[config.mk]
export PLATFORM = ihp-sg13g2
export DESIGN_NAME = multi_led_blinker
export DESIGN_NICKNAME = d
export VERILOG_FILES = /design/src/rtl/mlb_pkg.sv /design/src/rtl/blink_channel.sv /design/src/rtl/multi_led_blinker.sv
export SDC_FILE = /design/constraint.sdc
export NUM_CORES = 1
export LEC_CHECK = 0
export ABC_CLOCK_PERIOD_IN_PS = 4100
export BUFFER_PORTS_ARGS = -buffer_cell sg13g2_buf_2
export CORE_ASPECT_RATIO = 1.75
export CORE_MARGIN = 20
export CORE_UTILIZATION = 55
export DETAILED_ROUTE_END_ITERATION = 10
export HOLD_SLACK_MARGIN = 0.03
export PLACE_DENSITY = 0.74
export SYNTH_ARGS = -nofsm -noshare
export SYNTH_HDL_FRONTEND = slang
export SYNTH_SLANG_ARGS = --single-unit
[constraint.sdc]
create_clock -name clk -period 4.1 [get_ports clk]
set_clock_uncertainty 0.05 [all_clocks]
set_input_delay 0.41 -clock clk [delete_from_list [all_inputs] [get_ports clk]]
set_output_delay 0.41 -clock clk [all_outputs]
set_load 0.005 [all_outputs]
[src/rtl/mlb_pkg.sv]
// Shared types and helpers for the multi-channel LED blinker.
// The period clamp keeps every channel's counter range at least two cycles long.
package mlb_pkg;

  typedef enum logic [1:0] {
    MODE_OFF     = 2'b00,
    MODE_ON      = 2'b01,
    MODE_BLINK   = 2'b10,
    MODE_ONESHOT = 2'b11
  } mode_e;

  localparam int MAX_W = 32;
  localparam logic [MAX_W-1:0] MIN_PERIOD = 32'd2;

  function automatic logic [MAX_W-1:0] clamp_period(input logic [MAX_W-1:0] p);
    return (p < MIN_PERIOD) ? MIN_PERIOD : p;
  endfunction

endpackage

[src/rtl/blink_channel.sv]
// One blinker channel: period counter, active and shadow configuration, pending flag.
// Shadow values move to the active set only at a period boundary or while the channel is idle.
module blink_channel
  import mlb_pkg::*;
#(
  parameter int CNT_W      = 27,
  parameter int DEF_PERIOD = 50000000,
  parameter int DEF_HIGH   = 25000000
) (
  input  logic             clk,
  input  logic             reset,
  input  logic             en,
  input  logic             load,
  input  logic [1:0]       cfg_mode,
  input  logic [CNT_W-1:0] cfg_period,
  input  logic [CNT_W-1:0] cfg_high,
  output logic             pending,
  output logic             led,
  output logic             wrap,
  output logic             done
);

  localparam logic [CNT_W-1:0] DEF_P = CNT_W'(clamp_period(MAX_W'(DEF_PERIOD)));
  localparam logic [CNT_W-1:0] DEF_H = CNT_W'(DEF_HIGH);
  localparam logic [CNT_W-1:0] ONE   = CNT_W'(1);

  logic [CNT_W-1:0] cnt, cnt_nxt;
  mode_e            mode, mode_nxt;
  logic [CNT_W-1:0] period, period_nxt;
  logic [CNT_W-1:0] high, high_nxt;
  mode_e            sh_mode, sh_mode_nxt;
  logic [CNT_W-1:0] sh_period, sh_period_nxt;
  logic [CNT_W-1:0] sh_high, sh_high_nxt;
  logic             pending_nxt;
  logic             led_nxt, wrap_nxt, done_nxt;

  logic running;
  logic at_end;
  logic apply;

  // Only BLINK and ONESHOT advance the counter; everything else parks it at zero.
  assign running = en && ((mode == MODE_BLINK) || (mode == MODE_ONESHOT));
  assign at_end  = running && (cnt == (period - ONE));
  assign apply   = pending && (at_end || !running);

  always_ff @(posedge clk) begin
    if (reset) begin
      cnt       <= '0;
      mode      <= MODE_BLINK;
      period    <= DEF_P;
      high      <= DEF_H;
      sh_mode   <= MODE_BLINK;
      sh_period <= DEF_P;
      sh_high   <= DEF_H;
      pending   <= 1'b0;
      led       <= 1'b0;
      wrap      <= 1'b0;
      done      <= 1'b0;
    end else begin
      cnt       <= cnt_nxt;
      mode      <= mode_nxt;
      period    <= period_nxt;
      high      <= high_nxt;
      sh_mode   <= sh_mode_nxt;
      sh_period <= sh_period_nxt;
      sh_high   <= sh_high_nxt;
      pending   <= pending_nxt;
      led       <= led_nxt;
      wrap      <= wrap_nxt;
      done      <= done_nxt;
    end
  end

  always_comb begin
    cnt_nxt       = cnt;
    mode_nxt      = mode;
    period_nxt    = period;
    high_nxt      = high;
    sh_mode_nxt   = sh_mode;
    sh_period_nxt = sh_period;
    sh_high_nxt   = sh_high;
    pending_nxt   = pending;

    // The top never raises load while pending is set, so load and apply cannot collide.
    if (load) begin
      sh_mode_nxt   = mode_e'(cfg_mode);
      sh_period_nxt = cfg_period;
      sh_high_nxt   = cfg_high;
      pending_nxt   = 1'b1;
    end

    if (!running || at_end) begin
      cnt_nxt = '0;
    end else begin
      cnt_nxt = cnt + ONE;
    end

    if (at_end && (mode == MODE_ONESHOT)) begin
      mode_nxt = MODE_OFF;
    end

    if (apply) begin
      mode_nxt    = sh_mode;
      period_nxt  = CNT_W'(clamp_period(MAX_W'(sh_period)));
      high_nxt    = sh_high;
      pending_nxt = 1'b0;
      cnt_nxt     = '0;
    end
  end

  always_comb begin
    led_nxt  = 1'b0;
    wrap_nxt = 1'b0;
    done_nxt = 1'b0;
    if (en) begin
      case (mode)
        MODE_ON: led_nxt = 1'b1;
        MODE_BLINK, MODE_ONESHOT: begin
          led_nxt  = (cnt < high);
          wrap_nxt = at_end;
          done_nxt = at_end && (mode == MODE_ONESHOT);
        end
        default: led_nxt = 1'b0;
      endcase
    end
  end

endmodule

[src/rtl/multi_led_blinker.sv]
// N-channel programmable LED blinker: config port decode plus one blink_channel per LED.
// Requests aimed at a nonexistent channel are acknowledged and discarded.
module multi_led_blinker
  import mlb_pkg::*;
#(
  parameter int CNT_W      = 27,
  parameter int NUM_CH     = 4,
  parameter int DEF_PERIOD = 50000000,
  parameter int DEF_HIGH   = 25000000,
  localparam int CH_W      = (NUM_CH > 1) ? $clog2(NUM_CH) : 1
) (
  input  logic              clk,
  input  logic              reset,
  input  logic [NUM_CH-1:0] en,
  input  logic              cfg_valid,
  output logic              cfg_ready,
  input  logic [CH_W-1:0]   cfg_ch,
  input  logic [1:0]        cfg_mode,
  input  logic [CNT_W-1:0]  cfg_period,
  input  logic [CNT_W-1:0]  cfg_high,
  output logic [NUM_CH-1:0] led,
  output logic [NUM_CH-1:0] wrap,
  output logic [NUM_CH-1:0] done
);

  logic [NUM_CH-1:0] pending;
  logic [NUM_CH-1:0] load;

  // Ready depends only on the addressed channel, never on cfg_valid.
  always_comb begin
    cfg_ready = 1'b1;
    for (int i = 0; i < NUM_CH; i++) begin
      if (cfg_ch == CH_W'(i)) cfg_ready = ~pending[i];
    end
  end

  always_comb begin
    load = '0;
    for (int i = 0; i < NUM_CH; i++) begin
      load[i] = cfg_valid && !pending[i] && (cfg_ch == CH_W'(i));
    end
  end

  for (genvar g = 0; g < NUM_CH; g++) begin : g_ch
    blink_channel #(
      .CNT_W      (CNT_W),
      .DEF_PERIOD (DEF_PERIOD),
      .DEF_HIGH   (DEF_HIGH)
    ) u_ch (
      .clk        (clk),
      .reset      (reset),
      .en         (en[g]),
      .load       (load[g]),
      .cfg_mode   (cfg_mode),
      .cfg_period (cfg_period),
      .cfg_high   (cfg_high),
      .pending    (pending[g]),
      .led        (led[g]),
      .wrap       (wrap[g]),
      .done       (done[g])
    );
  end

endmodule
==> results.toml, run 1 <==
[sta]
fmax_ghz = 0.318
tightest_slew_ns = 0.576
drv_slew = 0
fin_hold_ws_ns = 0.239
setup_viol = 0
drv_fanout = 1
finalHoldViolCount = 0
finalCriticalPeriod_ns = 3.14
maxSlewHeadroom_pct = 77.0
setup_slack_ns = 0.956
rsz0062_at_grt = "no"
fin_crit_sh_pct = 76.7
setup_tns_ns = 0

[status]
status = "finished, violations left"
violations = "max-fanout violations"

[clock_tree]
clk_path_buf_depth = 3
htreeDepth = 4
cts-hold-fix-buffers = 0
cts_resized = 0
cts_sinks = 572
clock_latency_ns = 0.33
ctsRootBufferMaster = "buf_16"
clk_pin_slew_ns = 0.02
cts_tree = "built"
cts_setup_buffers = 0
numCtsBuffers = 89

[power]
power.total_mw = 13.3
ir_drop_mv = 8.98
p_leak_nw = 2940
power_density_nw_per_um2 = 194

[synthesis]
yosys.area.top_type = "dfrbpq_1"
syn_area_sq_um = 61400
ys_seq_area_share_pct = 45.6
synth_flop_cell = "dfrbpq_1"
yosysTopAreaCellShare_pct = 45.6
synth-warning-count = 1
ys_ff_latch = 572
avgSynthCellArea_sq_um = 15.2
synth_area_leaders = "dfrbpq_1 (46%), nand2_1 (7.2%), nand3_1 (4.8%), buf_1 (4.0%), a21oi_1 (3.6%)"
synth.distinct_cells = 37
synth_cells = 4029

[die]
io-pin-count = 78
nWellTaps = 0
dieWidth_um = 293
core_area_sq_um = 110000
rows = 116
fp.dieH_um = 482
dieArea_sq_um = 141000
floorplan.initialDensity_pct = 55.6

[layout]
mostFrequentLayoutCell = "nand2_1"
drive_above_1_share_pct = 4.39
nets = 4678
finish.instance_area_sq_um = 68300
areaGrowthSynthToFinish_pct = 11.2
final_cell_count_no_fill = 4620
layout.area.seq_sq_um = 28000
fin_util_pct = 61.8
antennaDiodeCount = 0
most-common-layout-cells = "nand2_1 (607), dfrbpq_1 (572), tiehi (572)"
multi_input_area_sq_um = 28100
fill_cells = 5887

[global_route]
grt_pass1_vias = 27079
antenna_found_initial = 0
grt_pass1_wl_mm = 196
gr-total-overflow = 0
grt_max_degree = 17
grt_usage_pct = 12.0

[route]
antenna_left = 0
metal2_length_mm = 71.9
routedWlPerCell_um = 28.4
drc = 0
routed_via_density = 6.31
routed_wl_mm = 131
metal3_length_mm = 48.4
drt_pre_antenna_iters = 5
wl_metal4_mm = 10.6
drt_iter0_markers = 2354
num_vias = 29142

[placed_design]
hpwl_mm = 103
gp_congestion = 0.501
dp.cells = 4522
pre_cts_ws_ns = 1.09
io_buffers = 77
dpl_cell_area_sq_um = 63900

[worst_setup_path]
cp.arrival_ns = 3.30
worstPathMaxFanout = 8
cp.required_ns = 4.25
critical_path_class = "reg2reg"
critPathCaptureType = "flop"
crit_path_start_kind = "flop"

[job]
cap_viol_max_count = 0

[min_path]
min_path_type = "reg2reg"
==> Yosys cell counts (all sizes together) (96+ instances only) <==
cell    number
inv         96
xnor2      126
nand4      143
nand3      327
or2         96
a21oi      245
nand2      609
o21ai      131
nor3       125
nor4       166
buf        479
nor2b      148
nand2b     147
nor2       211
dfrbpq     572
==> registers in the layout, summed over array words and instances, names as in the netlist <==
| name | flops |
|---|---|
| g_ch.u_ch.cnt | 108 |
| g_ch.u_ch.high | 108 |
| g_ch.u_ch.period | 108 |
| g_ch.u_ch.sh_high | 108 |
| g_ch.u_ch.sh_period | 108 |
| g_ch.u_ch.mode | 8 |
| g_ch.u_ch.sh_mode | 8 |
| g_ch.u_ch.done | 4 |
| g_ch.u_ch.led | 4 |
| g_ch.u_ch.pending | 4 |
| g_ch.u_ch.wrap | 4 |
==> metal layers <==
layer | vias up | track usage, % | share of wire (%)
Metal1 | 14695 | - | -
Metal3 | 1222 | 15.7 | 37
Metal5 | - | 0 | 0.051
Metal2 | 13214 | 33.5 | 55
Metal4 | 11 | 0.940 | 8.1
==> cells by family after synthesis <==
logic type | Yosys count | share of synthesized area (%)
AOI/OAI and AO/OA | 443 | 7.03
DFF | 572 | 45.6
other | 1 | 0.0118
buffers and inverters | 575 | 8.54
and+or+nand+nor | 2137 | 31.1
muxes | 83 | 2.49
xor gates and xnor gates | 218 | 5.15
==> where the power goes <==
group / switching [mW] / internal, mW / total, mW
clock: 1.73 / 3.43 / 5.17
sequential: 0.0811 / 7.47 / 7.55
combinational: 0.378 / 0.156 / 0.535
total: 2.19 / 11.1 / 13.3
==> worst max-delay path, cell delays in order, from the launching register on <==
cell	delay, ns
dfrbpq_1	0.21
nor3_1	0.43
nand4_1	0.32
nor3_1	0.24
mux2_1	0.21
mux2_1	0.13
nor4_1	0.27
and3_1	0.33
buf_1	0.20
buf_1	0.19
buf_1	0.21
o21ai_1	0.13
a21oi_1	0.08
==> final timing paths <==
path / slack (ns) / from / endpoint / cells after the start
worst max-delay path: 0.96 / g_ch[1].u_ch.period[9] / g_ch[1].u_ch.high[3] / 12
worst min register to register: 0.24 / g_ch[0].u_ch.sh_high[15] / g_ch[0].u_ch.high[15] / 2
worst min-delay path: 0.24 / g_ch[0].u_ch.sh_high[15] / g_ch[0].u_ch.high[15] / 2
worst max register to register: 0.96 / g_ch[1].u_ch.period[9] / g_ch[1].u_ch.high[3] / 12
==> area by class of cell <==
type | count | area share, %
Sequential cell | 572 | 41.0
Clock inverter | 1 | 0.0159
Inverter | 96 | 0.765
Tie cell | 572 | 6.08
Timing Repair Buffer | 401 | 4.47
Clock buffer | 97 | 6.44
Multi-Input combinational cell | 2881 | 41.2
Power figures use the tool's default switching activity.
==> run 2: changes to the inputs <==
--- a/config.mk
+++ b/config.mk
@@ -5,7 +5,7 @@
 export SDC_FILE = /design/constraint.sdc
 export NUM_CORES = 1
 export LEC_CHECK = 0
-export ABC_CLOCK_PERIOD_IN_PS = 4100
+export ABC_CLOCK_PERIOD_IN_PS = 2930
 export BUFFER_PORTS_ARGS = -buffer_cell sg13g2_buf_2
 export CORE_ASPECT_RATIO = 1.75
 export CORE_MARGIN = 20
==> constraint.sdc (replaced) <==
create_clock -name clk -period 2.93 [get_ports clk]
set_clock_uncertainty 0.05 [all_clocks]
set_input_delay 0.293 -clock clk [delete_from_list [all_inputs] [get_ports clk]]
set_output_delay 0.293 -clock clk [all_outputs]
set_load 0.005 [all_outputs]
==> run 2 against run 1 <==
Global-route usage grew 0.13 points. Sequential cell count is the same. Count of clock-buffer cells in the layout is the same. Critical path depth is the same. Combinational power grew 41%. The run still ends with max-fanout violations unresolved.
==> results.toml, run 2 (same netlist as run 1, synthesis figures left out) <==
[sta]
finalHoldViolCount = 0
drv_slew = 0
setup_viol = 0
drv_fanout = 1
setup_tns_ns = 0
fmax_ghz = 0.372
rsz0062_at_grt = "no"
fin_crit_sh_pct = 91.9
tightest_slew_ns = 0.670
finalCriticalPeriod_ns = 2.69
maxSlewHeadroom_pct = 73.3

[worst_setup_path]
critPathCaptureType = "flop"
r2r_end = "g_ch[0].u_ch.high[24]"
critical_path_class = "reg2reg"
crit_chain = "nor3_1 > nand4_1 > buf_1 > nor4_1 > nor4_1 > a21oi_1 > and4_1 > a21o_1 > buf_2 > buf_1 > nand2b_1 > nand3_1"
ff2ff_path_depth = 12
regToRegSetupSlack_ns = 0.24
crit_path_start_kind = "flop"
r2r-start = "g_ch[0].u_ch.period[0]"
crit_family = "simple AND/OR/NAND/NOR gates"
cp.arrival_ns = 2.84
cpPeakStageDelay_ns = 0.41
worstPathMaxFanout = 8
worst_path_max_delay_cell = "nand4_1"
cp.required_ns = 3.08
critPathBufInv = 3

[die]
dieWidth_um = 293
nWellTaps = 0
io-pin-count = 78
core_area_sq_um = 110000
dieArea_sq_um = 141000
rows = 116
fp.dieH_um = 482
floorplan.initialDensity_pct = 55.6

[clock_tree]
clk_path_buf_depth = 3
cts-hold-fix-buffers = 0
cts_sinks = 572
clk_pin_slew_ns = 0.03
ctsRootBufferMaster = "buf_16"
cts_setup_buffers = 0
cts_resized = 0
numCtsBuffers = 89
cts_tree = "built"
htreeDepth = 4
clock_latency_ns = 0.33

[layout]
multi_input_area_sq_um = 28100
most-common-layout-cells = "nand2_1 (607), dfrbpq_1 (572), tiehi (572)"
fill_cells = 5846
mostFrequentLayoutCell = "nand2_1"
layout.area.seq_sq_um = 28000
nets = 4706
antennaDiodeCount = 0
drive_above_1_share_pct = 4.78
areaGrowthSynthToFinish_pct = 11.7

[power]
power_density_nw_per_um2 = 271
p_leak_nw = 2940
power.total_mw = 18.6
ir_drop_mv = 7.21

[global_route]
grt_pass1_vias = 27246
grt_max_degree = 17
grt_usage_pct = 12.2
antenna_found_initial = 0
grt_pass1_wl_mm = 198
gr-total-overflow = 0

[min_path]
hold-path-cell-count = 3
holdPathEnd = "g_ch[0].u_ch.mode[1]"
min_path_type = "in2reg"
hp-start = "en[0]"

[placed_design]
gp_congestion = 0.503
io_buffers = 77
hpwl_mm = 104

[status]
status = "finished, violations left"
violations = "max-fanout violations"

[route]
drt_pre_antenna_iters = 5
routed_wl_mm = 132
num_vias = 29299
antenna_left = 0
routedWlPerCell_um = 28.4
drt_iter0_markers = 2350
routed_via_density = 6.30
drc = 0

[job]
cap_viol_max_count = 0
## run 2: cell types whose count changed in the layout (fill, tap and decap cells not counted)
cell   change
buf_4      +3
buf_1      +9
buf_8      +4
buf_2     +12
## run 2: power by group
group | internal (mW) | switching, mW
logic | 0.224 | 0.528
registers | 10.4 | 0.116
clock network | 4.81 | 2.45
## run 2: layout make-up
class                           count  share of cell area [%]
Clock buffer                       97                    6.41
Tie cell                          572                    6.05
Clock inverter                      1                  0.0159
Timing Repair Buffer              429                    4.91
Sequential cell                   572                    40.8
Multi-Input combinational cell   2881                    41.0
Inverter                           96                   0.762
## run 2: metal layers
| metal | routed length [um] | global-route usage (%) | vias to the layer above | part of all wire [%] |
|---|---|---|---|---|
| Metal2 | 73600 | 34.4 | 13407 | 56 |
| Metal3 | 47800 | 15.4 | 1134 | 36 |
| Metal1 | - | - | 14750 | - |
| Metal5 | 98 | 0 | - | 0.074 |
| Metal4 | 10500 | 0.952 | 8 | 7.9 |
## run 2: per-stage QoR
| stage | hold WS [ns] | util (%) | instance area, sq um | cells | setup WS, ns |
|---|---|---|---|---|---|
| after global routing | 0.0984 | 62.1 | 68600 | 4648 | 0.0114 |
| final | 0.167 | 62.1 | 68600 | 4648 | 0.239 |
| after detailed placement | 0.232 | 58.1 | 64200 | 4550 | 0.314 |
| after global placement | 0.228 | 58.1 | 64200 | 4550 | 0.343 |
| after floorplan | 0.215 | - | 65500 | 4600 | 0.795 |
| after CTS | 0.102 | 62.1 | 68600 | 4648 | 0.280 |
## run 2: worst max-delay path by stage
stage	from	endpoint	slack (ns)	cells after the start
2_1_floorplan	g_ch[0].u_ch.cnt[3]	g_ch[0].u_ch.cnt[26]	0.80	14
3_3_place_gp	g_ch[0].u_ch.period[0]	g_ch[0].u_ch.high[22]	0.34	12
3_5_place_dp	g_ch[0].u_ch.period[0]	g_ch[0].u_ch.high[24]	0.31	12
4_1_cts	g_ch[0].u_ch.period[0]	g_ch[0].u_ch.high[24]	0.28	12
5_1_grt	g_ch[0].u_ch.period[0]	g_ch[0].u_ch.high[0]	0.01	12
6_report	g_ch[0].u_ch.period[0]	g_ch[0].u_ch.high[24]	0.24	12
## run 2: worst min-delay path, stage by stage
cell and delay [ns]:
buf_2 0.08, o21ai_1 0.09, o21ai_1 0.05
==> run 3: changes to the inputs <==
--- a/config.mk
+++ b/config.mk
@@ -5,13 +5,14 @@
 export SDC_FILE = /design/constraint.sdc
 export NUM_CORES = 1
 export LEC_CHECK = 0
-export ABC_CLOCK_PERIOD_IN_PS = 2930
+export ABC_CLOCK_PERIOD_IN_PS = 3300
 export BUFFER_PORTS_ARGS = -buffer_cell sg13g2_buf_2
 export CORE_ASPECT_RATIO = 1.75
 export CORE_MARGIN = 20
 export CORE_UTILIZATION = 55
 export DETAILED_ROUTE_END_ITERATION = 10
 export HOLD_SLACK_MARGIN = 0.03
+export MAX_ROUTING_LAYER = Metal4
 export PLACE_DENSITY = 0.74
 export SYNTH_ARGS = -nofsm -noshare
 export SYNTH_HDL_FRONTEND = slang
==> constraint.sdc (replaced) <==
create_clock -name clk -period 3.3 [get_ports clk]
set_clock_uncertainty 0.05 [all_clocks]
set_input_delay 0.33 -clock clk [delete_from_list [all_inputs] [get_ports clk]]
set_output_delay 0.33 -clock clk [all_outputs]
set_load 0.005 [all_outputs]
==> run 3 against run 2 <==
The run still ends with max-fanout violations unresolved. Worst hold slack improved by 0.043 ns. Critical path depth fell by 1. Critical endpoint is now g_ch[1].u_ch.high[7]. Count of clock-buffer cells in the layout did not move. Sequential power fell by 12%. First-iteration DRC count rose by 5.1%.
==> results.toml, run 3 (same netlist as run 1, synthesis figures left out) <==
[status]
status = "finished, violations left"
violations = "max-fanout violations"

[placed_design]
gp_congestion = 0.616
io_buffers = 77
hpwl_mm = 104

[die]
floorplan.initialDensity_pct = 55.6
dieArea_sq_um = 141000
dieWidth_um = 293
core_area_sq_um = 110000
rows = 116
nWellTaps = 0
io-pin-count = 78
fp.dieH_um = 482

[min_path]
hp-start = "cfg_high[8]"
min_path_type = "in2reg"
hold-path-cell-count = 3
holdPathEnd = "g_ch[3].u_ch.sh_high[8]"

[worst_setup_path]
cp.required_ns = 3.45
cpPeakStageDelay_ns = 0.40
crit_family = "simple AND/OR/NAND/NOR gates"
worst_path_max_delay_cell = "nor3_1"
ff2ff_path_depth = 11
regToRegSetupSlack_ns = 0.44
critPathCaptureType = "flop"
worstPathMaxFanout = 8
cp.arrival_ns = 3.01
critPathBufInv = 2
r2r_end = "g_ch[1].u_ch.high[7]"
crit_path_start_kind = "flop"
critical_path_class = "reg2reg"
r2r-start = "g_ch[1].u_ch.period[9]"
crit_chain = "nor3_1 > nand4_1 > nor3_1 > mux2_1 > mux2_1 > nor4_1 > and3_1 > buf_1 > buf_1 > o21ai_1 > a21oi_1"

[sta]
maxSlewHeadroom_pct = 77.3
fmax_ghz = 0.350
setup_tns_ns = 0
finalHoldViolCount = 0
fin_hold_ws_ns = 0.210
rsz0062_at_grt = "no"
finalCriticalPeriod_ns = 2.86
setup_viol = 0
tightest_slew_ns = 0.570
drv_slew = 0
fin_crit_sh_pct = 86.6
drv_fanout = 1

[layout]
areaGrowthSynthToFinish_pct = 11.5
drive_above_1_share_pct = 4.66
fill_cells = 5845
nets = 4694
fin_util_pct = 62.0
most-common-layout-cells = "nand2_1 (607), dfrbpq_1 (572), tiehi (572)"
mostFrequentLayoutCell = "nand2_1"
antennaDiodeCount = 0

[power]
p_leak_nw = 2940
power_density_nw_per_um2 = 240
ir_drop_mv = 7.56

[route]
drt_pre_antenna_iters = 5
routed_via_density = 6.34
num_vias = 29412
routed_wl_mm = 132
drt_iter0_markers = 2470
drc = 0
routedWlPerCell_um = 28.4
antenna_left = 0

[clock_tree]
cts_setup_buffers = 0
numCtsBuffers = 89
clock_latency_ns = 0.33
htreeDepth = 4
cts-hold-fix-buffers = 0
cts_sinks = 572
ctsRootBufferMaster = "buf_16"
clk_pin_slew_ns = 0.02
clk_path_buf_depth = 3
cts_resized = 0
cts_tree = "built"

[global_route]
gr-total-overflow = 0
grt_max_degree = 17
grt_pass1_vias = 27240
grt_usage_pct = 16.7
grt_pass1_wl_mm = 197
antenna_found_initial = 0

[job]
cap_viol_max_count = 0
## run 3: final cells by class
cell class                 instances  area (sq um)  share of cell area, %
clock buffer                      97          4400                   6.43
clock inverter                     1          10.9                 0.0159
inverter                          96           523                  0.763
multi-input combinational       2881         28100                   41.1
sequential                       572         28000                   40.9
tie                              572          4150                   6.06
timing repair buffer             417          3220                   4.70
## run 3: worst max-delay path by stage
| stage | startpoint | slack (ns) | endpoint | cells after the start |
|---|---|---|---|---|
| floorplan | g_ch[0].u_ch.cnt[3] | 1.17 | g_ch[0].u_ch.cnt[26] | 14 |
| global placement | g_ch[0].u_ch.period[0] | 0.56 | g_ch[0].u_ch.high[24] | 12 |
| detailed placement | g_ch[0].u_ch.period[1] | 0.46 | g_ch[0].u_ch.high[24] | 12 |
| CTS | g_ch[0].u_ch.period[1] | 0.45 | g_ch[0].u_ch.high[24] | 12 |
| global route | g_ch[2].u_ch.period[0] | 0.17 | g_ch[2].u_ch.high[21] | 11 |
| finish | g_ch[1].u_ch.period[9] | 0.44 | g_ch[1].u_ch.high[7] | 11 |
## run 3: through the flow
stage / instance area (sq um) / std cells / worst slack (ns) / total power [mW]
after floorplan: 65500 / 4600 / 1.17 / 9.84
after global placement: 64000 / 4538 / 0.563 / 10.1
final: 68500 / 4636 / 0.441 / 16.5
after CTS: 68500 / 4636 / 0.451 / 16.5
after detailed placement: 64000 / 4538 / 0.464 / 10.1
after global routing: 68500 / 4636 / 0.170 / 16.8
## run 3: metal layers
| layer | wire length, um | vias up | track usage [%] |
|---|---|---|---|
| Metal5 | 0 | - | - |
| Metal4 | 9490 | 0 | 0.599 |
| Metal3 | 48200 | 1218 | 15.4 |
| Metal2 | 74000 | 13455 | 34.4 |
| Metal1 | - | 14739 | - |
## run 3: worst register-to-register path: stages (launching register included)
cell and delay, ns:
dfrbpq_1 0.22, nor3_1 0.40, nand4_1 0.30, nor3_1 0.23, mux2_1 0.21, mux2_1 0.13, nor4_1 0.24, and3_1 0.32
buf_1 0.21, buf_1 0.22, o21ai_1 0.12, a21oi_1 0.08
## run 3: power breakdown
group | internal, mW | switching (mW)
Clock | 4.27 | 2.15
Sequential | 9.28 | 0.103
Combinational | 0.196 | 0.468
Total | 13.7 | 2.72
